This design was run with modified .lib files in place of the original ASAP7 PDK's. Gate delays, capacitances and power were changed (see the excerpt below), so these are not the results of the original ASAP7. The PDK's .lef, .gds and wire RC files are unchanged.

### src/rtl/instr_fetch_seq_pkg.sv
// Shared definitions for the matrix-multiply core: instruction layout, opcodes and
// the sequencer FSM encoding.
package instr_fetch_seq_pkg;
    localparam int PC_W    = 12;
    localparam int OPC_W   = 5;
    localparam int INSTR_W = OPC_W + PC_W;

    localparam logic [OPC_W-1:0] OP_LDAC   = 5'd3;
    localparam logic [OPC_W-1:0] OP_LDIAC  = 5'd5;
    localparam logic [OPC_W-1:0] OP_STAC   = 5'd8;
    localparam logic [OPC_W-1:0] OP_MVAC   = 5'd9;
    localparam logic [OPC_W-1:0] OP_ADD    = 5'd19;
    localparam logic [OPC_W-1:0] OP_MULT   = 5'd20;
    localparam logic [OPC_W-1:0] OP_LSHIFT = 5'd21;
    localparam logic [OPC_W-1:0] OP_SUB    = 5'd22;
    localparam logic [OPC_W-1:0] OP_INAC   = 5'd23;
    localparam logic [OPC_W-1:0] OP_JPNZ   = 5'd24;
    localparam logic [OPC_W-1:0] OP_JMPZ   = 5'd26;
    localparam logic [OPC_W-1:0] OP_NOP    = 5'd28;
    localparam logic [OPC_W-1:0] OP_ENDOP  = 5'd31;

    localparam logic [2:0] S_IDLE  = 3'd0;
    localparam logic [2:0] S_FETCH = 3'd1;
    localparam logic [2:0] S_LATCH = 3'd2;
    localparam logic [2:0] S_EXEC  = 3'd3;
    localparam logic [2:0] S_HALT  = 3'd4;

    typedef struct packed {
        logic [OPC_W-1:0] opc;
        logic [PC_W-1:0]  opd;
    } instr_t;

    // Ops the sequencer resolves itself; everything else goes to the datapath.
    function automatic logic is_ctrl(input logic [OPC_W-1:0] op);
        return (op == OP_JPNZ) || (op == OP_JMPZ) || (op == OP_NOP) || (op == OP_ENDOP);
    endfunction
endpackage

### src/rtl/instr_fetch_seq_if.sv
// Instruction-memory and datapath handshake bundle seen by the program sequencer.
interface instr_fetch_seq_if;
    import instr_fetch_seq_pkg::*;

    logic [PC_W-1:0]    imem_addr;
    logic [INSTR_W-1:0] imem_data;
    logic               z_flag;
    logic               instr_valid;
    logic               instr_ready;
    logic [OPC_W-1:0]   opcode;
    logic [PC_W-1:0]    operand;

    modport master (
        output imem_addr, instr_valid, opcode, operand,
        input  imem_data, z_flag, instr_ready
    );

    modport slave (
        input  imem_addr, instr_valid, opcode, operand,
        output imem_data, z_flag, instr_ready
    );
endinterface

### src/rtl/instr_fetch_seq_pc_unit.sv
// Program counter: clear beats load beats increment; increment wraps modulo 2^PC_W.
module pc_unit
    import instr_fetch_seq_pkg::*;
(
    input  logic            clk,
    input  logic            rst,
    input  logic            clr,
    input  logic            ld,
    input  logic            inc,
    input  logic [PC_W-1:0] ld_val,
    output logic [PC_W-1:0] pc
);
    always_ff @(posedge clk or posedge rst) begin
        if (rst)      pc <= '0;
        else if (clr) pc <= '0;
        else if (ld)  pc <= ld_val;
        else if (inc) pc <= pc + 1'b1;
    end
endmodule

### src/rtl/instr_fetch_seq.sv
// Program sequencer: FETCH/LATCH/EXEC loop over a 1-cycle-latency instruction memory,
// resolving control ops locally and forwarding the rest over valid/ready.
module instr_fetch_seq
    import instr_fetch_seq_pkg::*;
(
    input  logic                clk,
    input  logic                rst,
    input  logic                start,
    instr_fetch_seq_if.master   bus,
    output logic                busy,
    output logic                halted
);
    logic [2:0]      state, state_nx;
    instr_t          ir;
    logic [PC_W-1:0] pc;
    logic            pc_clr, pc_ld, pc_inc;
    logic            ctrl_op, accept;

    pc_unit u_pc (
        .clk    (clk),
        .rst    (rst),
        .clr    (pc_clr),
        .ld     (pc_ld),
        .inc    (pc_inc),
        .ld_val (ir.opd),
        .pc     (pc)
    );

    // Outputs decode straight from state so an async reset clears them immediately.
    assign ctrl_op         = is_ctrl(ir.opc);
    assign bus.imem_addr   = pc;
    assign bus.instr_valid = (state == S_EXEC) && !ctrl_op;
    assign bus.opcode      = ir.opc;
    assign bus.operand     = ir.opd;
    assign accept          = bus.instr_valid && bus.instr_ready;
    assign busy            = (state == S_FETCH) || (state == S_LATCH) || (state == S_EXEC);
    assign halted          = (state == S_HALT);

    always_comb begin
        state_nx = state;
        pc_clr   = 1'b0;
        pc_ld    = 1'b0;
        pc_inc   = 1'b0;
        case (state)
            S_IDLE, S_HALT: begin
                if (start) begin
                    pc_clr   = 1'b1;
                    state_nx = S_FETCH;
                end
            end
            S_FETCH: state_nx = S_LATCH;
            S_LATCH: state_nx = S_EXEC;
            S_EXEC: begin
                if (ir.opc == OP_ENDOP) begin
                    state_nx = S_HALT;
                end else if (ir.opc == OP_NOP) begin
                    pc_inc   = 1'b1;
                    state_nx = S_FETCH;
                end else if (ir.opc == OP_JPNZ) begin
                    pc_ld    = !bus.z_flag;
                    pc_inc   = bus.z_flag;
                    state_nx = S_FETCH;
                end else if (ir.opc == OP_JMPZ) begin
                    pc_ld    = bus.z_flag;
                    pc_inc   = !bus.z_flag;
                    state_nx = S_FETCH;
                end else if (accept) begin
                    pc_inc   = 1'b1;
                    state_nx = S_FETCH;
                end
            end
            default: state_nx = S_IDLE;
        endcase
    end

    always_ff @(posedge clk or posedge rst) begin
        if (rst) state <= S_IDLE;
        else     state <= state_nx;
    end

    always_ff @(posedge clk or posedge rst) begin
        if (rst)                  ir <= '0;
        else if (state == S_LATCH) ir <= bus.imem_data;
    end
endmodule

### src/flat_wrapper.sv
// flat-port wrapper written by rule: the top's interface ports become plain ports
module instr_fetch_seq_flat import instr_fetch_seq_pkg::*;
  (clk, rst, start, busy, halted, bus_imem_addr, bus_instr_valid, bus_opcode, bus_operand, bus_imem_data, bus_z_flag, bus_instr_ready);
  instr_fetch_seq_if bus_i ();
  input  logic clk;
  input  logic rst;
  input  logic start;
  output logic busy;
  output logic halted;
  output wire logic [$bits(bus_i.imem_addr)-1:0] bus_imem_addr;
  output wire logic [$bits(bus_i.instr_valid)-1:0] bus_instr_valid;
  output wire logic [$bits(bus_i.opcode)-1:0] bus_opcode;
  output wire logic [$bits(bus_i.operand)-1:0] bus_operand;
  input wire logic [$bits(bus_i.imem_data)-1:0] bus_imem_data;
  input wire logic [$bits(bus_i.z_flag)-1:0] bus_z_flag;
  input wire logic [$bits(bus_i.instr_ready)-1:0] bus_instr_ready;
  assign bus_imem_addr = bus_i.imem_addr;
  assign bus_instr_valid = bus_i.instr_valid;
  assign bus_opcode = bus_i.opcode;
  assign bus_operand = bus_i.operand;
  assign bus_i.imem_data = bus_imem_data;
  assign bus_i.z_flag = bus_z_flag;
  assign bus_i.instr_ready = bus_instr_ready;
  instr_fetch_seq u_core (.clk(clk), .rst(rst), .start(start), .bus(bus_i), .busy(busy), .halted(halted));
endmodule
### config.mk
export PLATFORM = asap7
export DESIGN_NAME = instr_fetch_seq_flat
export DESIGN_NICKNAME = d
export VERILOG_FILES = /design/src/rtl/instr_fetch_seq_pkg.sv /design/src/rtl/instr_fetch_seq_if.sv /design/src/rtl/instr_fetch_seq_pc_unit.sv /design/src/rtl/instr_fetch_seq.sv /design/src/flat_wrapper.sv
export SDC_FILE = /design/constraint.sdc
export NUM_CORES = 1
export LEC_CHECK = 0
export BUFFER_PORTS_ARGS = -buffer_cell BUFx4_ASAP7_75t_R
export CORE_MARGIN = 2
export CORE_UTILIZATION = 40
export CORNER = TC
export CTS_CLUSTER_SIZE = 14
export DETAILED_ROUTE_END_ITERATION = 16
export PLACE_DENSITY = 0.65
export SLEW_MARGIN = 5
export SYNTH_ARGS = -nofsm -noshare
export SYNTH_HDL_FRONTEND = slang
export SYNTH_SLANG_ARGS = --single-unit
export TC_NLDM_LIB_FILES = /design/modified/asap7sc7p5t_AO_RVT_TT_nldm_211120.lib /design/modified/asap7sc7p5t_INVBUF_RVT_TT_nldm_220122.lib /design/modified/asap7sc7p5t_OA_RVT_TT_nldm_211120.lib /design/modified/asap7sc7p5t_SIMPLE_RVT_TT_nldm_211120.lib /design/modified/asap7sc7p5t_SEQ_RVT_TT_nldm_220123.lib
### constraint.sdc
# times in ps, capacitances in fF
create_clock -name clk -period 500 [get_ports clk]
set_input_delay 50 -clock clk [delete_from_list [all_inputs] [get_ports clk]]
set_output_delay 50 -clock clk [all_outputs]
set_load 1 [all_outputs]
### asap7_excerpts/config.mk
# Excerpt of asap7/config.mk
# The design's config.mk overrides what is set with ?=.
export DONT_USE_CELLS          = *x1p*_ASAP7* *xp*_ASAP7*
export DONT_USE_CELLS          += SDF* ICG*
export MIN_ROUTING_LAYER       ?= M2
export MIN_CLK_ROUTING_LAYER   ?= M4
export MAX_ROUTING_LAYER       ?= M7
### asap7_excerpts/tech.lef
# Excerpt of asap7/lef/asap7_tech_1x_201209.lef
LAYER M2
  TYPE ROUTING ;
  DIRECTION HORIZONTAL ;
  WIDTH 0.018 ;
  PITCH 0.045 0.036 ;
END M2
LAYER M3
  TYPE ROUTING ;
  DIRECTION VERTICAL ;
  PITCH 0.036 ;
  WIDTH 0.018 ;
END M3
LAYER M4
  TYPE ROUTING ;
  DIRECTION HORIZONTAL ;
  PITCH 0.048 ;
  WIDTH 0.024 ;
END M4
LAYER M5
  TYPE ROUTING ;
  DIRECTION VERTICAL ;
  PITCH 0.048 ;
  WIDTH 0.024 ;
END M5
LAYER M6
  TYPE ROUTING ;
  DIRECTION HORIZONTAL ;
  PITCH 0.064 ;
  WIDTH 0.032 ;
END M6
LAYER M7
  TYPE ROUTING ;
  DIRECTION VERTICAL ;
  PITCH 0.064 ;
  WIDTH 0.032 ;
  TYPE ROUTING ;
  DIRECTION VERTICAL ;
END M7
# Excerpt of asap7/lef/asap7sc7p5t_28_R_1x_220121a.lef
SITE asap7sc7p5t
  CLASS CORE ;
  SIZE 0.054 BY 0.270 ;
END asap7sc7p5t
### asap7_excerpts/setRC.tcl
# Excerpt of asap7/setRC.tcl
# Resistance in kohm and capacitance in fF, per um of wire. Final timing uses extracted values instead.
set_layer_rc -layer M2 -resistance 4.62311E-02 -capacitance 1.84542E-01
set_layer_rc -layer M3 -resistance 3.63251E-02 -capacitance 1.53955E-01
set_layer_rc -layer M4 -resistance 2.03083E-02 -capacitance 1.89434E-01
set_layer_rc -layer M5 -resistance 1.93005E-02 -capacitance 1.71593E-01
set_layer_rc -layer M6 -resistance 1.18619E-02 -capacitance 1.76146E-01
set_layer_rc -layer M7 -resistance 1.25311E-02 -capacitance 1.47030E-01
set_wire_rc -signal -resistance 3.23151E-02 -capacitance 1.73323E-01
set_wire_rc -clock -resistance 5.13971E-02 -capacitance 1.44549E-01
### asap7_excerpts/modified/cells.lib
/* modified .lib (not the original values) */
/* Excerpt of the modified library that the flow read. Cells: for some kinds of gate, the type with
   the most instances after synthesis (run 1). It also covers part of the worst setup path after
   synthesis (run 1). Delay tables are given for some arcs of that path, cut to the rows and columns
   near its slews and loads. Where several tables fit an arc's edges, the slowest sets its delay;
   tables that set no delay on this path are left out. Further tables are examples, with their first
   few index points only. All files have the units and conditions of the first. Other cells,
   attributes and tables are omitted. */
/* /design/modified/asap7sc7p5t_AO_RVT_TT_nldm_211120.lib (modified) */
library (asap7sc7p5t_AO_RVT_TT_nldm_211120) {
  delay_model : table_lookup;
  capacitive_load_unit (1,ff);
  leakage_power_unit : "1pW";
  time_unit : "1ps";
  voltage_unit : "1V";
  input_threshold_pct_fall : 50;
  input_threshold_pct_rise : 50;
  nom_voltage : 0.7;
  output_threshold_pct_fall : 50;
  output_threshold_pct_rise : 50;
  slew_lower_threshold_pct_fall : 10;
  slew_lower_threshold_pct_rise : 10;
  slew_upper_threshold_pct_fall : 90;
  slew_upper_threshold_pct_rise : 90;
  lu_table_template (delay_template_7x7_x1) {
    variable_1 : input_net_transition;
    variable_2 : total_output_net_capacitance;
  }
  cell (AO21x1_ASAP7_75t_R) {
    area : 0.08748;
    leakage_power () {
      value : 88.5731;
    }
    pin (Y) {
      direction : output;
      function : "(A1 * A2) + (B)";
      max_capacitance : 46.08;
      timing () {
        related_pin : "A2";
        timing_sense : positive_unate;
        timing_type : combinational;
        cell_fall (delay_template_7x7_x1) {
          index_1 ("20, 40");
          index_2 ("0.72, 1.44");
          values ( \
            "34.5411, 38.9986", \
            "41.8486, 46.4975" \
          );
        }
      }
    }
    pin (A1) {
      direction : input;
      capacitance : 0.383657;
    }
    pin (A2) {
      direction : input;
      capacitance : 0.393314;
    }
    pin (B) {
      direction : input;
      capacitance : 0.393809;
    }
  }
}
/* /design/modified/asap7sc7p5t_INVBUF_RVT_TT_nldm_220122.lib (modified) */
library (asap7sc7p5t_INVBUF_RVT_TT_nldm_211120) {
  lu_table_template (delay_template_7x7_x1) {
    variable_1 : input_net_transition;
    variable_2 : total_output_net_capacitance;
  }
  cell (BUFx2_ASAP7_75t_R) {
    area : 0.0729;
    leakage_power () {
      value : 57.2989;
    }
    pin (Y) {
      direction : output;
      function : "A";
      max_capacitance : 92.16;
    }
    pin (A) {
      direction : input;
      capacitance : 0.464823;
    }
  }
  cell (BUFx3_ASAP7_75t_R) {
    area : 0.08748;
    pin (Y) {
      direction : output;
      function : "A";
      max_capacitance : 92.16;
      timing () {
        related_pin : "A";
        timing_sense : positive_unate;
        timing_type : combinational;
        cell_fall (delay_template_7x7_x1) {
          index_1 ("20, 40");
          index_2 ("2.88, 5.76");
          values ( \
            "45.3221, 52.3091", \
            "57.1427, 64.3615" \
          );
        }
      }
    }
    pin (A) {
      direction : input;
      capacitance : 0.547743;
    }
  }
  cell (INVx1_ASAP7_75t_R) {
    area : 0.04374;
    leakage_power () {
      value : 27.1142;
    }
    pin (Y) {
      direction : output;
      function : "!A";
      max_capacitance : 46.08;
      timing () {
        related_pin : "A";
        timing_sense : negative_unate;
        timing_type : combinational;
        cell_rise (delay_template_7x7_x1) {
          index_1 ("5, 10, 20");
          index_2 ("0.72, 1.44, 2.88");
          values ( \
            "7.87415, 11.219, 17.7561", \
            "9.91727, 13.2421, 19.7367", \
            "13.2162, 17.4062, 24.1276" \
          );
        }
      }
    }
    pin (A) {
      direction : input;
      capacitance : 0.570334;
    }
  }
}
/* /design/modified/asap7sc7p5t_OA_RVT_TT_nldm_211120.lib (modified) */
library (asap7sc7p5t_OA_RVT_TT_nldm_211120) {
  lu_table_template (delay_template_7x7_x1) {
    variable_1 : input_net_transition;
    variable_2 : total_output_net_capacitance;
  }
  power_lut_template (power_template_7x7_x1) {
    variable_1 : input_transition_time;
    variable_2 : total_output_net_capacitance;
  }
  cell (OA21x2_ASAP7_75t_R) {
    area : 0.10206;
    leakage_power () {
      value : 88.911;
    }
    pin (Y) {
      direction : output;
      function : "(A1 * B) + (A2 * B)";
      max_capacitance : 92.16;
      internal_power () {
        related_pin : "B";
        when : "(!A1 * A2)";
        rise_power (power_template_7x7_x1) {
          index_1 ("5, 10, 20");
          index_2 ("1.44, 2.88");
          values ( \
            "0.175065, 0.183525", \
            "0.171332, 0.179537", \
            "0.167115, 0.170913" \
          );
        }
      }
    }
    pin (A1) {
      direction : input;
      capacitance : 0.410466;
    }
    pin (A2) {
      direction : input;
      capacitance : 0.432819;
    }
    pin (B) {
      direction : input;
      capacitance : 0.423764;
    }
  }
  cell (OAI22x1_ASAP7_75t_R) {
    area : 0.1458;
    pin (Y) {
      direction : output;
      function : "(!A1 * !A2) + (!B1 * !B2)";
      max_capacitance : 46.08;
      timing () {
        related_pin : "B1";
        timing_sense : negative_unate;
        timing_type : combinational;
        when : "(A1 * A2 * !B2)";
        cell_rise (delay_template_7x7_x1) {
          index_1 ("10, 20, 40");
          index_2 ("0.72, 1.44");
          values ( \
            "19.3016, 23.3706", \
            "22.9824, 27.1455", \
            "28.7035, 33.6277" \
          );
        }
      }
    }
    pin (A1) {
      direction : input;
      capacitance : 0.792;
    }
    pin (A2) {
      direction : input;
      capacitance : 0.894068;
    }
    pin (B1) {
      direction : input;
      capacitance : 0.724274;
    }
    pin (B2) {
      direction : input;
      capacitance : 0.830125;
    }
  }
}
/* /design/modified/asap7sc7p5t_SIMPLE_RVT_TT_nldm_211120.lib (modified) */
library (asap7sc7p5t_SIMPLE_RVT_TT_nldm_211120) {
  lu_table_template (delay_template_7x7_x1) {
    variable_1 : input_net_transition;
    variable_2 : total_output_net_capacitance;
  }
  power_lut_template (power_template_7x7_x1) {
    variable_1 : input_transition_time;
    variable_2 : total_output_net_capacitance;
  }
  cell (AND3x1_ASAP7_75t_R) {
    area : 0.08748;
    leakage_power () {
      value : 41.3116;
    }
    pin (Y) {
      direction : output;
      function : "(A * B * C)";
      max_capacitance : 46.08;
      timing () {
        related_pin : "A";
        timing_sense : positive_unate;
        timing_type : combinational;
        cell_rise (delay_template_7x7_x1) {
          index_1 ("5, 10, 20");
          index_2 ("0.72, 1.44, 2.88");
          values ( \
            "32.6358, 38.2715, 47.9098", \
            "34.5665, 40.2728, 49.8003", \
            "38.837, 44.3792, 54.0006" \
          );
        }
      }
    }
    pin (A) {
      direction : input;
      capacitance : 0.483599;
    }
    pin (B) {
      direction : input;
      capacitance : 0.453472;
    }
    pin (C) {
      direction : input;
      capacitance : 0.452878;
    }
  }
  cell (NAND2x1_ASAP7_75t_R) {
    area : 0.08748;
    leakage_power () {
      value : 51.0919;
    }
    pin (Y) {
      direction : output;
      function : "(!A) + (!B)";
      max_capacitance : 46.08;
      timing () {
        related_pin : "A";
        timing_sense : negative_unate;
        timing_type : combinational;
        cell_rise (delay_template_7x7_x1) {
          index_1 ("40, 80, 160");
          index_2 ("0.72, 1.44, 2.88");
          values ( \
            "36.6902, 43.5509, 55.2897", \
            "50.2089, 59.9377, 75.5976", \
            "69.5451, 82.8228, 104.179" \
          );
        }
      }
      internal_power () {
        related_pin : "B";
        rise_power (power_template_7x7_x1) {
          index_1 ("5, 10");
          index_2 ("0.72, 1.44, 2.88");
          values ( \
            "0.24043, 0.249994, 0.25774", \
            "0.230971, 0.238464, 0.247132" \
          );
        }
      }
    }
    pin (A) {
      direction : input;
      capacitance : 0.861459;
    }
    pin (B) {
      direction : input;
      capacitance : 0.861588;
    }
  }
  cell (NOR2x1_ASAP7_75t_R) {
    area : 0.08748;
    leakage_power () {
      value : 37.7489;
    }
    pin (Y) {
      direction : output;
      function : "(!A * !B)";
      max_capacitance : 46.08;
    }
    pin (A) {
      direction : input;
      capacitance : 1.01137;
    }
    pin (B) {
      direction : input;
      capacitance : 1.02735;
    }
  }
  cell (NOR3x1_ASAP7_75t_R) {
    area : 0.16038;
    pin (Y) {
      direction : output;
      function : "(!A * !B * !C)";
      max_capacitance : 46.08;
      timing () {
        related_pin : "B";
        timing_sense : negative_unate;
        timing_type : combinational;
        cell_fall (delay_template_7x7_x1) {
          index_1 ("40, 80");
          index_2 ("0.72, 1.44, 2.88");
          values ( \
            "23.3849, 27.2237, 34.0809", \
            "31.2786, 36.751, 45.5238" \
          );
        }
      }
    }
    pin (A) {
      direction : input;
      capacitance : 1.329;
    }
    pin (B) {
      direction : input;
      capacitance : 1.29099;
    }
    pin (C) {
      direction : input;
      capacitance : 1.24755;
    }
  }
  cell (OR3x1_ASAP7_75t_R) {
    area : 0.08748;
    leakage_power () {
      value : 76.0656;
    }
    pin (Y) {
      direction : output;
      function : "(A) + (B) + (C)";
      max_capacitance : 46.08;
      timing () {
        related_pin : "A";
        timing_sense : positive_unate;
        timing_type : combinational;
        cell_rise (delay_template_7x7_x1) {
          index_1 ("5, 10, 20");
          index_2 ("0.72, 1.44");
          values ( \
            "14.103, 17.3469", \
            "15.8792, 19.117", \
            "18.9267, 22.1723" \
          );
        }
      }
    }
    pin (A) {
      direction : input;
      capacitance : 0.455462;
    }
    pin (B) {
      direction : input;
      capacitance : 0.425858;
    }
    pin (C) {
      direction : input;
      capacitance : 0.426078;
    }
  }
  cell (TIEHIx1_ASAP7_75t_R) {
    area : 0.04374;
    leakage_power () {
      value : 0.622551;
    }
    pin (H) {
      direction : output;
      function : "1";
    }
  }
  cell (XNOR2x2_ASAP7_75t_R) {
    area : 0.16038;
    leakage_power () {
      value : 149.018;
    }
    pin (Y) {
      direction : output;
      function : "(A * B) + (!A * !B)";
      max_capacitance : 92.16;
      timing () {
        related_pin : "A";
        timing_sense : positive_unate;
        timing_type : combinational;
        when : "B";
        cell_rise (delay_template_7x7_x1) {
          index_1 ("5, 10, 20");
          index_2 ("1.44, 2.88");
          values ( \
            "25.9192, 30.2934", \
            "27.2858, 31.6594", \
            "29.9467, 34.3058" \
          );
        }
      }
    }
    pin (A) {
      direction : input;
      capacitance : 0.641952;
    }
    pin (B) {
      direction : input;
      capacitance : 0.62063;
    }
  }
}
/* /design/modified/asap7sc7p5t_SEQ_RVT_TT_nldm_220123.lib (modified) */
library (asap7sc7p5t_SEQ_RVT_TT_nldm_220123) {
  lu_table_template (delay_template_7x7) {
    variable_1 : input_net_transition;
    variable_2 : total_output_net_capacitance;
  }
  power_lut_template (passive_power_template_7x1) {
    variable_1 : input_transition_time;
  }
  cell (DFFASRHQNx1_ASAP7_75t_R) {
    area : 0.37908;
    leakage_power () {
      value : 213.531;
    }
    pin (QN) {
      direction : output;
      function : "IQN";
      max_capacitance : 46.08;
      timing () {
        related_pin : "CLK";
        timing_sense : non_unate;
        timing_type : rising_edge;
        cell_fall (delay_template_7x7) {
          index_1 ("5, 10, 20");
          index_2 ("2.88, 5.76, 11.52");
          values ( \
            "77.2985, 92.7421, 117.599", \
            "79.2872, 94.7307, 119.593", \
            "83.1521, 98.5984, 123.463" \
          );
        }
      }
    }
    pin (CLK) {
      direction : input;
      capacitance : 0.347174;
      internal_power () {
        when : "(!D * !RESETN * !SETN * !QN)";
        rise_power (passive_power_template_7x1) {
          index_1 ("5, 10, 20");
          values ( \
            "0.339108, 0.335417, 0.32922" \
          );
        }
      }
    }
    pin (D) {
      direction : input;
      capacitance : 0.421259;
    }
    pin (RESETN) {
      direction : input;
      capacitance : 0.554842;
    }
    pin (SETN) {
      direction : input;
      capacitance : 0.809588;
    }
    ff (IQN,IQNN) {
      clear : "!SETN";
      clocked_on : "CLK";
      next_state : "!D";
      preset : "!RESETN";
    }
  }
}
Results with the modified .lib:
* Use of the excerpt's cells after synthesis (run 1) *
instances and area
  library cell                   count  area (µm²)
  INVx1                          34     1.487
  DFFASRHQNx1                    32     12.131
  OA21x2                         28     2.858
  BUFx2                          25     1.822
  NAND2x1                        23     2.012
  AO21x1                         18     1.575
  OAI22x1                        8      1.166
  BUFx3                          6      0.525
  OR3x1                          6      0.525
  NOR2x1                         5      0.437
  AND3x1                         4      0.350
  NOR3x1                         1      0.160
  XNOR2x2                        1      0.160
  TIEHIx1                        1      0.044
  types not in the excerpt (17)  46     5.701
  total                          238    30.953

* Slew, load and delay along the worst setup path after synthesis (run 1) *
Ideal clock, no wire load.

start of the path
  path kind = register to register
  clock arrival at the launching flip-flop = 0.0 ps

arcs
  library cell  timing arc  edges         input transition (ps)  fanout  load capacitance (fF)  cell delay (ps)  output arrival (ps)
  DFFASRHQNx1   CLK -> QN   rise -> fall  0.0                    6       3.87                   80.6             80.6
  NAND2x1       A -> Y      fall -> rise  51.1                   2       1.66                   50.0             130.7
  NOR3x1        B -> Y      rise -> fall  53.1                   4       2.28                   34.7             165.4
  BUFx3         A -> Y      fall -> fall  35.8                   10      4.32                   58.3             223.7
  AO21x1        A2 -> Y     fall -> fall  28.2                   2       1.09                   39.9             263.6
  OAI22x1       B1 -> Y     fall -> rise  18.9                   1       0.32                   20.3             283.9
  AO32x1        A3 -> Y     rise -> rise  38.8                   1       0.46                   40.4             324.2
  BUFx2         A -> Y      rise -> rise  18.4                   1       0.42                   36.2             360.4

end of the path
  arrival = 360.4 ps
  data required time = 475.4 ps
  setup slack = 115.0 ps

Results with the modified .lib:
==> results of run 1 <==
[state kept, by name, summed over array words and instances, names as in the netlist]
signal	cells
u_core.state	3
u_core.bus.operand	12
u_core.u_pc.pc	12
u_core.bus.opcode	5
[stage by stage]
stage	util (%)	area [um^2]	setup WS, ps
5_1_grt	53.16	38.68	18.05
6_report	53.16	38.68	42.86
3_5_place_dp	50.13	36.48	95.61
2_1_floorplan	-	32.31	115.0
3_3_place_gp	50.13	36.48	103.5
4_1_cts	52.84	38.45	12.81
[final timing paths]
path                                                to                  from  slack (ps)
worst max-delay path                   bus_instr_valid       u_core.state[0]          43
worst min-delay path                   u_core.state[1]       bus_instr_ready          27
worst max register to register       u_core.u_pc.pc[3]  u_core.bus.opcode[0]          89
worst min register to register       u_core.u_pc.pc[2]     u_core.u_pc.pc[2]          77
max in group asynchronous            u_core.u_pc.pc[6]                   rst         423
min in group asynchronous       u_core.bus.operand[11]                   rst          32
[layout by cell type (no fill, tap or decap), types with 4 or more instances in the layout]
| cell | count |
|---|---|
| AO21x1 | 18 |
| AO22x1 | 4 |
| AO32x1 | 5 |
| BUFx2 | 23 |
| BUFx4 | 53 |
| DFFASRHQNx1 | 32 |
| INVx1 | 34 |
| NAND2x1 | 23 |
| NOR2x1 | 5 |
| OA21x2 | 28 |
| OAI22x1 | 8 |
| OR3x1 | 6 |
| TIEHIx1 | 32 |
[worst max-delay path: stages (launching register included)]
cell,delay (ps)
DFFASRHQNx1,98
INVx1,31
AND3x2,74
NAND2x1,39
NOR2x1,19
BUFx4,48
[metal layers]
layer / track usage, % / wire (um) / up-vias
M1: - / - / 898
M2: 10.70 / 253 / 1273
M3: 9.912 / 321 / 150
M4: 2.077 / 64 / 40
M5: 1.905 / 39 / 0
M6: 0 / 0 / 0
M7: 0 / 0 / -
[synth_stat cells (4+ instances only)]
cell type and instances:
DFFASRHQNx1 32, OR3x1 6, OAI22x1 8, NOR2x1 5
BUFx2 25, OA21x2 28, AND3x1 4, BUFx6f 5
AO22x1 4, AO32x1 5, INVx1 34, NAND2x1 23
AO21x1 18, BUFx3 6
[power by group]
part           switching (W)  total (W)  internal [W]
clock network      0.0000222  0.0000455     0.0000233
logic               0.000101   0.000242      0.000140
registers          0.0000322   0.000170      0.000138
total               0.000156   0.000458      0.000302
[timing repair]
action                                 in CTS  in global routing
setup endpoints to repair                   1                  1
hold buffers                               15                  3
setup buffers                               1                  0
endpoints found under the hold margin      15                  3
gates resized for setup                     0                  1
pin swaps                                   1                  0
[layout make-up]
cell class	count	area share, %
flip-flops and latches	32	31.36
clock inverters	1	0.1885
clock buffers	7	1.847
multi-input cells	134	36.49
tie cells	32	3.619
well taps	62	4.674
repair buffers	73	17.98
inverters	34	3.845
[cells by family (layout without fill, tap and decap cells)]
family          count (synthesis)  after routing
compound gates                 80             80
buf+inv                        71            115
simple gates                   53             53
other cells                     1             32
xor+xnor                        1              1
flops                          32             32
==> results.py, run 1 <==
metrics = {
    "grt": {
        "grt_max_degree": 33,
        "grt_pass1_vias": 2064,
        "grt-ovfl-total": 0,
        "grt_pass1_wl_um": 1076,
        "grt_usage_pct": 5.037,
    },
    "placement": {
        "dpl.hpwl_um": 521.6,
        "io_buffers": 53,
        "globalplace.congestion": 0.5849,
        "dp.cells": 348,
    },
    "cts": {
        "h-tree-depth": 2,
        "insertion_delay_ps": 97,
        "clkTransAtPathRegs_ps": 52,
        "cts.sinks": 32,
        "cts_inserted_buffers": 5,
        "clk_root_buffer_cell": "BUFx2",
        "clock_path_buffers": 2,
        "cts_tree": "done",
    },
    "floorplan": {
        "coreArea_um2": 72.77,
        "pin_count": 54,
        "die_height_um": 12.80,
        "die_w_um": 12.80,
        "start_util_pct": 42.54,
        "placement_rows": 31,
        "die-area_um2": 163.7,
    },
    "sta": {
        "slew_violations": 0,
        "rsz0062_at_grt": "no",
        "max-slew-margin-rel_pct": 22.75,
        "worst_slew_pin_slew_ps": 247.2,
        "finalSetupViolCount": 0,
        "period_minus_slack_ps": 457.1,
        "finalClockSkew_ps": 7.759,
        "min_period_over_period_pct": 91.43,
        "finalHoldViolations": 0,
        "worst_hold_slack_ps": 27.04,
        "fmax_ghz": 2.188,
        "tns_ps": 0,
    },
    "power_and_ir_drop": {
        "power.density_nw_per_um2": 11830,
        "power_leakage_nw": 16.66,
        "ir_drop_uv": 2418,
        "totalPowerFinal_w": 0.0004575,
    },
    "cells_and_area": {
        "drive_gt1_share_pct": 41.21,
        "final_nets": 334,
        "fill_cells": 408,
        "antenna_cells": 0,
        "final_cells": 375,
        "area_growth_pct": 24.97,
        "multi_input_area_um2": 14.11,
        "regArea_um2": 12.13,
    },
    "critical_path": {
        "reg2reg_depth": 5,
        "cp_max_fo": 13,
        "critical_path_class": "reg2out",
        "cp_data_required_time_ps": 450,
        "worstSetupStartpointType": "register",
        "arrival_ps": 407,
        "end_kind": "output pin",
    },
    "detailed_routing": {
        "num_vias": 2361,
        "wire_per_inst_um": 1.808,
        "ant_nets": 0,
        "drc": 0,
        "viasPerCell": 6.296,
        "dr.pass1.iters": 4,
        "routed_wl_um": 678,
        "dr.first_iter.drc_count": 53,
    },
    "synth": {
        "ys_warn_count": 1,
        "synth_comb_area_leader": "compound AO/OA/AOI/OAI gates",
        "synthTopCellsByArea": "DFFASRHQNx1, OA21x2, NAND2x1",
        "synth-xor-area-share_pct": 0.5181,
        "synth_top_area_share_pct": 39.19,
        "async_flop_share_pct": 100.0,
        "ys_seq_area_share_pct": 39.19,
        "synth_compound_area_share_pct": 29.11,
        "syn-cell-area_um2": 30.95,
        "synth-simple-area-share_pct": 15.92,
        "yosysTopAreaCell": "DFFASRHQNx1",
        "synth_ff_type": "DFFASRHQNx1",
        "ys_types": 31,
        "synth.avg_cell_area_um2": 0.1301,
        "ys_ff_latch": 32,
        "synth_fa_ha_area_share_pct": 0,
        "syn_inst": 238,
    },
    "worst_hold_path": {
        "hold_path_class": "in2reg",
        "whs_path_depth": 3,
    },
    "status": {
        "status": "completed",
    },
    "job": {
        "maxCapViolations": 0,
    },
}
(Power assumes the default switching activity.)
==> run 2: changes to the inputs <==
--- a/config.mk
+++ b/config.mk
@@ -8,2 +8,3 @@
 export BUFFER_PORTS_ARGS = -buffer_cell BUFx4_ASAP7_75t_R
+export CAP_MARGIN = 25
 export CORE_MARGIN = 2
==> constraint.sdc (replaced) <==
# times in ps, capacitances in fF
create_clock -name clk -period 500 [get_ports clk]
set_input_delay 75 -clock clk [delete_from_list [all_inputs] [get_ports clk]]
set_output_delay 75 -clock clk [all_outputs]
set_load 1 [all_outputs]
Results with the modified .lib:
==> run 2 against run 1 <==
Compared with the run above:
- largest cell class unchanged
- critical path depth is the same
- critical path type unchanged
- combinational power hardly changed
- highest routed layer unchanged
- wire length decreased by 0.74%
- clock power is 7.0% lower
- global-route usage fell by 0.077 points
- non-clock buffer count is 15 lower
- power is 0.19% lower
- register-to-register slack worse by 7 ps
- maximum frequency fell by 4.3%
==> results.py, run 2 (synthesis gave the netlist of run 1 again) <==
metrics = {
    "power_and_ir_drop": {
        "p_seq_share_pct": 37.0,
        "p_sw_share_pct": 33.75,
        "clockPowerShare_pct": 9.3,
        "internal-power_w": 0.0003026,
        "p_sw_w": 0.0001541,
        "comb_power_share_pct": 53.7,
        "power.density_nw_per_um2": 12160,
        "power_leakage_nw": 16.23,
        "ir_drop_uv": 2947,
    },
    "cts": {
        "cts_inserted_buffers": 5,
        "cts.sinks": 32,
        "insertion_delay_ps": 96,
        "clkTransAtPathRegs_ps": 46,
        "postCtsHoldBufs": 0,
        "cts_tree": "done",
        "h-tree-depth": 2,
        "clock_path_buffers": 2,
        "clk_root_buffer_cell": "BUFx2",
    },
    "detailed_routing": {
        "drc": 0,
        "ant_nets": 0,
        "dr.first_iter.drc_count": 68,
        "viasPerCell": 6.331,
        "wire_per_inst_um": 1.875,
        "dr.pass1.iters": 3,
        "routed_wl_um": 673,
        "num_vias": 2273,
    },
    "sta": {
        "finalWorstSetupSlack_ps": 22.11,
        "period_minus_slack_ps": 477.9,
        "fmax_ghz": 2.093,
        "finalSetupViolCount": 0,
        "tns_ps": 0,
        "min_period_over_period_pct": 95.58,
        "finalClockSkew_ps": 6.869,
        "worst_slew_pin_slew_ps": 247.3,
        "slew_violations": 0,
        "rsz0062_at_grt": "no",
        "max-slew-margin-rel_pct": 22.71,
        "finalHoldViolations": 0,
    },
    "worst_hold_path": {
        "min-delay-start": "bus_imem_data[9]",
        "hold_path_class": "in2reg",
        "whs_path_depth": 2,
        "hold_path_end": "u_core.bus.operand[9]",
    },
    "cells_and_area": {
        "final_cell_mix": "BUFx4, INVx1, DFFASRHQNx1, TIEHIx1, OA21x2",
        "antenna_cells": 0,
        "final_nets": 319,
        "final_common_cell": "BUFx4",
        "fill_cells": 408,
        "drive_gt1_share_pct": 38.05,
        "area_growth_pct": 21.34,
    },
    "floorplan": {
        "coreArea_um2": 72.77,
        "pin_count": 54,
        "start_util_pct": 42.54,
        "die_height_um": 12.80,
        "die_w_um": 12.80,
        "die-area_um2": 163.7,
        "placement_rows": 31,
    },
    "critical_path": {
        "reg2reg_depth": 5,
        "critical_path.cell_chain": "INVx1, AND3x2, NAND2x1, NOR2x1, BUFx4",
        "arrival_ps": 403,
        "worstSetupStartpointType": "register",
        "critical_path_class": "reg2out",
        "crit_path_top_delay_cell": "DFFASRHQNx1",
        "max_stage_delay_ps": 92,
        "regToRegSetupSlack_ps": 82,
        "end_kind": "output pin",
        "cp_max_fo": 13,
        "cp_data_required_time_ps": 425,
        "r2r_start": "u_core.bus.opcode[0]",
        "crit_buf_inv": 2,
        "cp_top_family": "simple AND/OR/NAND/NOR gates",
        "r2r-end": "u_core.u_pc.pc[3]",
    },
    "grt": {
        "grt_pass1_wl_um": 1057,
        "grt_max_degree": 33,
        "grt_usage_pct": 4.961,
        "grt-ovfl-total": 0,
        "grt_pass1_vias": 2019,
    },
    "placement": {
        "globalplace.congestion": 0.5823,
        "dpl.hpwl_um": 521.8,
        "pre_cts_ws_ps": 86.77,
        "io_buffers": 53,
    },
    "job": {
        "maxCapViolations": 0,
    },
    "status": {
        "status": "completed",
    },
}
-- run 2: changes by cell type in the layout (fill, tap and decap cells not counted), sizes merged --
cell | previous run | this run
BUF | 80 | 65
INV | 35 | 34
-- run 2: how the worst max path moves through the flow --
stage                                    start  slack [ps]                end  depth (start not counted)
final                          u_core.state[1]          22    bus_instr_valid                          5
after global routing           u_core.state[1]           4    bus_instr_valid                          5
after CTS                      u_core.state[0]          10    bus_instr_valid                          5
after detailed placement       u_core.state[0]          87    bus_instr_valid                          5
after global placement         u_core.state[0]          94    bus_instr_valid                          5
after floorplan           u_core.bus.opcode[0]         115  u_core.u_pc.pc[5]                          7
-- run 2: per-layer routing --
layer | routed length, um | track usage (%)
M2 | 243 | 10.56
M3 | 326 | 9.654
M4 | 67 | 2.149
M5 | 36 | 1.880
M6 | 0 | 0
M7 | 0 | 0
-- run 2: power groups by stage --
stage | registers (W) | clock network (W) | logic (W)
finish | 0.000169 | 0.0000423 | 0.000245
global route | 0.000172 | 0.0000458 | 0.000260
CTS | 0.000171 | 0.0000436 | 0.000239
detailed placement | 0.000174 | 0 | 0.000238
global placement | 0.000174 | 0 | 0.000237
floorplan | 0.000167 | 0 | 0.000216
-- run 2: per-stage QoR --
stage	std cells	area (um^2)	utilization [%]	hold slack, ps	power (W)
2_1_floorplan	269	32.31	-	71.22	0.0003834
3_3_place_gp	348	36.48	50.13	76.36	0.0004111
3_5_place_dp	348	36.48	50.13	75.80	0.0004125
4_1_cts	355	37.21	51.13	24.77	0.0004535
5_1_grt	359	37.56	51.61	18.94	0.0004778
6_report	359	37.56	51.61	28.02	0.0004567
-- run 2: repair_timing --
action,4_1_cts,5_1_grt
endpoints found under the setup margin,1,1
resized for setup,1,0
setup buffers,0,4
pin swaps,1,0
cloned,0,0
-- run 2: area by class of cell --
cell class	instances	area (um^2)	area share (%)
tie	32	1.400	3.727
inverter	34	1.487	3.960
clock buffer	7	0.7144	1.902
tap	62	1.808	4.814
timing repair buffer	58	5.905	15.72
multi-input combinational	134	14.11	37.58
sequential	32	12.13	32.30
==> run 3: changes to the inputs <==
CAP_MARGIN = 20   (was 25)
GPL_TIMING_DRIVEN = 0   (was unset)
Results with the modified .lib:
==> run 3 against run 2 <==
Compared with the run above:
- non-clock buffer count increased by 35
- sequential share of layout area decreased by 2.3 points
- maximum frequency decreased by 1.1%
- clock skew increased by 0.38 ps
- wire length increased by 4.6%
- combinational power increased by 20%
- clock power decreased by 13%
- die area unchanged
- sequential power about the same
==> results.py, run 3 (synthesis gave the netlist of run 1 again) <==
metrics = {
    "grt": {
        "m4_usage_pct": 2.053,
        "grt-ovfl-total": 0,
        "grt_max_degree": 33,
        "grt_use_m3_pct": 10.08,
        "m2_usage_pct": 11.07,
        "busiest_layer": "M2",
        "grt_pass1_vias": 2138,
        "grt_usage_pct": 5.193,
        "grt_pass1_wl_um": 1098,
    },
    "sta": {
        "finalHoldViolations": 0,
        "slew_violations": 0,
        "min_period_over_period_pct": 96.67,
        "worst_slew_pin_slew_ps": 241.5,
        "max-slew-margin-rel_pct": 24.52,
        "finalSetupViolCount": 0,
        "fmax_ghz": 2.069,
        "finalClockSkew_ps": 7.244,
        "tns_ps": 0,
        "period_minus_slack_ps": 483.4,
    },
    "cells_and_area": {
        "final_cell_mix": "BUFx4, INVx1, DFFASRHQNx1, TIEHIx1, BUFx2",
        "drive_gt1_share_pct": 44.58,
        "final_nets": 354,
        "fill_cells": 443,
        "area_growth_pct": 30.48,
        "antenna_cells": 0,
        "final_common_cell": "BUFx4",
    },
    "placement": {
        "dpl.hpwl_um": 560.5,
        "io_buffers": 53,
        "globalplace.congestion": 0.5844,
    },
    "floorplan": {
        "start_util_pct": 42.54,
        "placement_rows": 31,
        "die-area_um2": 163.7,
        "pin_count": 54,
        "coreArea_um2": 72.77,
        "die_height_um": 12.80,
        "die_w_um": 12.80,
    },
    "critical_path": {
        "cp_max_fo": 5,
        "end_kind": "output pin",
        "worstSetupStartpointType": "register",
        "arrival_ps": 408,
        "critical_path_class": "reg2out",
        "cp_data_required_time_ps": 425,
    },
    "cts": {
        "postCtsHoldBufs": 0,
        "cts.sinks": 32,
        "cts_tree": "done",
        "insertion_delay_ps": 97,
        "h-tree-depth": 2,
        "clock_path_buffers": 2,
        "clk_root_buffer_cell": "BUFx2",
        "cts_inserted_buffers": 5,
        "clkTransAtPathRegs_ps": 47,
    },
    "worst_hold_path": {
        "hold_path_class": "in2reg",
    },
    "detailed_routing": {
        "dr.pass1.iters": 3,
        "wire_per_inst_um": 1.787,
        "dr.first_iter.drc_count": 37,
        "routed_wl_um": 704,
        "num_vias": 2402,
        "viasPerCell": 6.096,
        "drc": 0,
        "ant_nets": 0,
    },
    "power_and_ir_drop": {
        "power.density_nw_per_um2": 12390,
        "totalPowerFinal_w": 0.0005005,
        "power_leakage_nw": 18.05,
        "ir_drop_uv": 2331,
    },
    "status": {
        "status": "completed",
    },
    "job": {
        "maxCapViolations": 0,
    },
}
## run 3: cell count changes in the layout (fill, tap and decap cells not counted), sizes merged
cell and change:
BUF +34, INV +1
## run 3: worst paths after layout
check                                  startpoint              endpoint  slack (ps)  depth (start not counted)
worst max-delay path              u_core.state[1]       bus_instr_valid          17                          6
worst min-delay path                        start       u_core.state[2]          34                          3
worst max register to register    u_core.state[1]  u_core.bus.opcode[3]          78                          7
worst min register to register  u_core.u_pc.pc[6]     u_core.u_pc.pc[6]          75                          1
max in group asynchronous                     rst  u_core.bus.opcode[0]         400                          2
min in group asynchronous                     rst    u_core.u_pc.pc[11]          55                          2
## run 3: area by class of cell
type | count | area, um^2 | share of cell area (%)
multi-input cells | 134 | 14.11 | 34.95
flip-flops and latches | 32 | 12.13 | 30.04
repair buffers | 57 | 5.759 | 14.26
plain buffers | 36 | 3.106 | 7.690
well taps | 62 | 1.808 | 4.477
inverters | 34 | 1.487 | 3.682
tie cells | 32 | 1.400 | 3.466
clock buffers | 6 | 0.5103 | 1.264
clock inverters | 1 | 0.07290 | 0.1805
## run 3: through the flow
step	setup slack (ps)	instances	hold slack, ps	util (%)	area, um^2
floorplan	115.0	269	71.22	-	32.31
finish	16.64	394	34.04	55.50	40.39
global placement	82.92	384	76.03	54.32	39.53
CTS	4.173	393	30.11	55.38	40.30
detailed placement	81.70	384	77.28	54.32	39.53
global route	-0.9353	394	27.60	55.50	40.39
## run 3: routing by layer
layer	wire length (um)	part of all wire (%)
M7	0	0
M6	0	0
M5	42	6.0
M4	58	8.2
M3	332	47
M2	271	38
## run 3: worst max-delay path, cell delays in order (launching register included)
cell         delay [ps]
DFFASRHQNx1          94
INVx1                27
AND3x2               58
BUFx6f               42
NAND2x1              26
NOR2x1               18
BUFx4                48
## run 3: timing repair
action / in CTS / in global routing
setup buffers: 2 / 2
gates resized for setup: 1 / 0
setup endpoints to repair: 1 / 1
## run 3: power breakdown
group	internal, W	leakage, nW	switching, W	total (W)
clock network	0.0000155	0.270	0.0000213	0.0000369
logic	0.000180	13.7	0.000114	0.000294
registers	0.000138	4.03	0.0000317	0.000170
total	0.000333	18.0	0.000167	0.000500
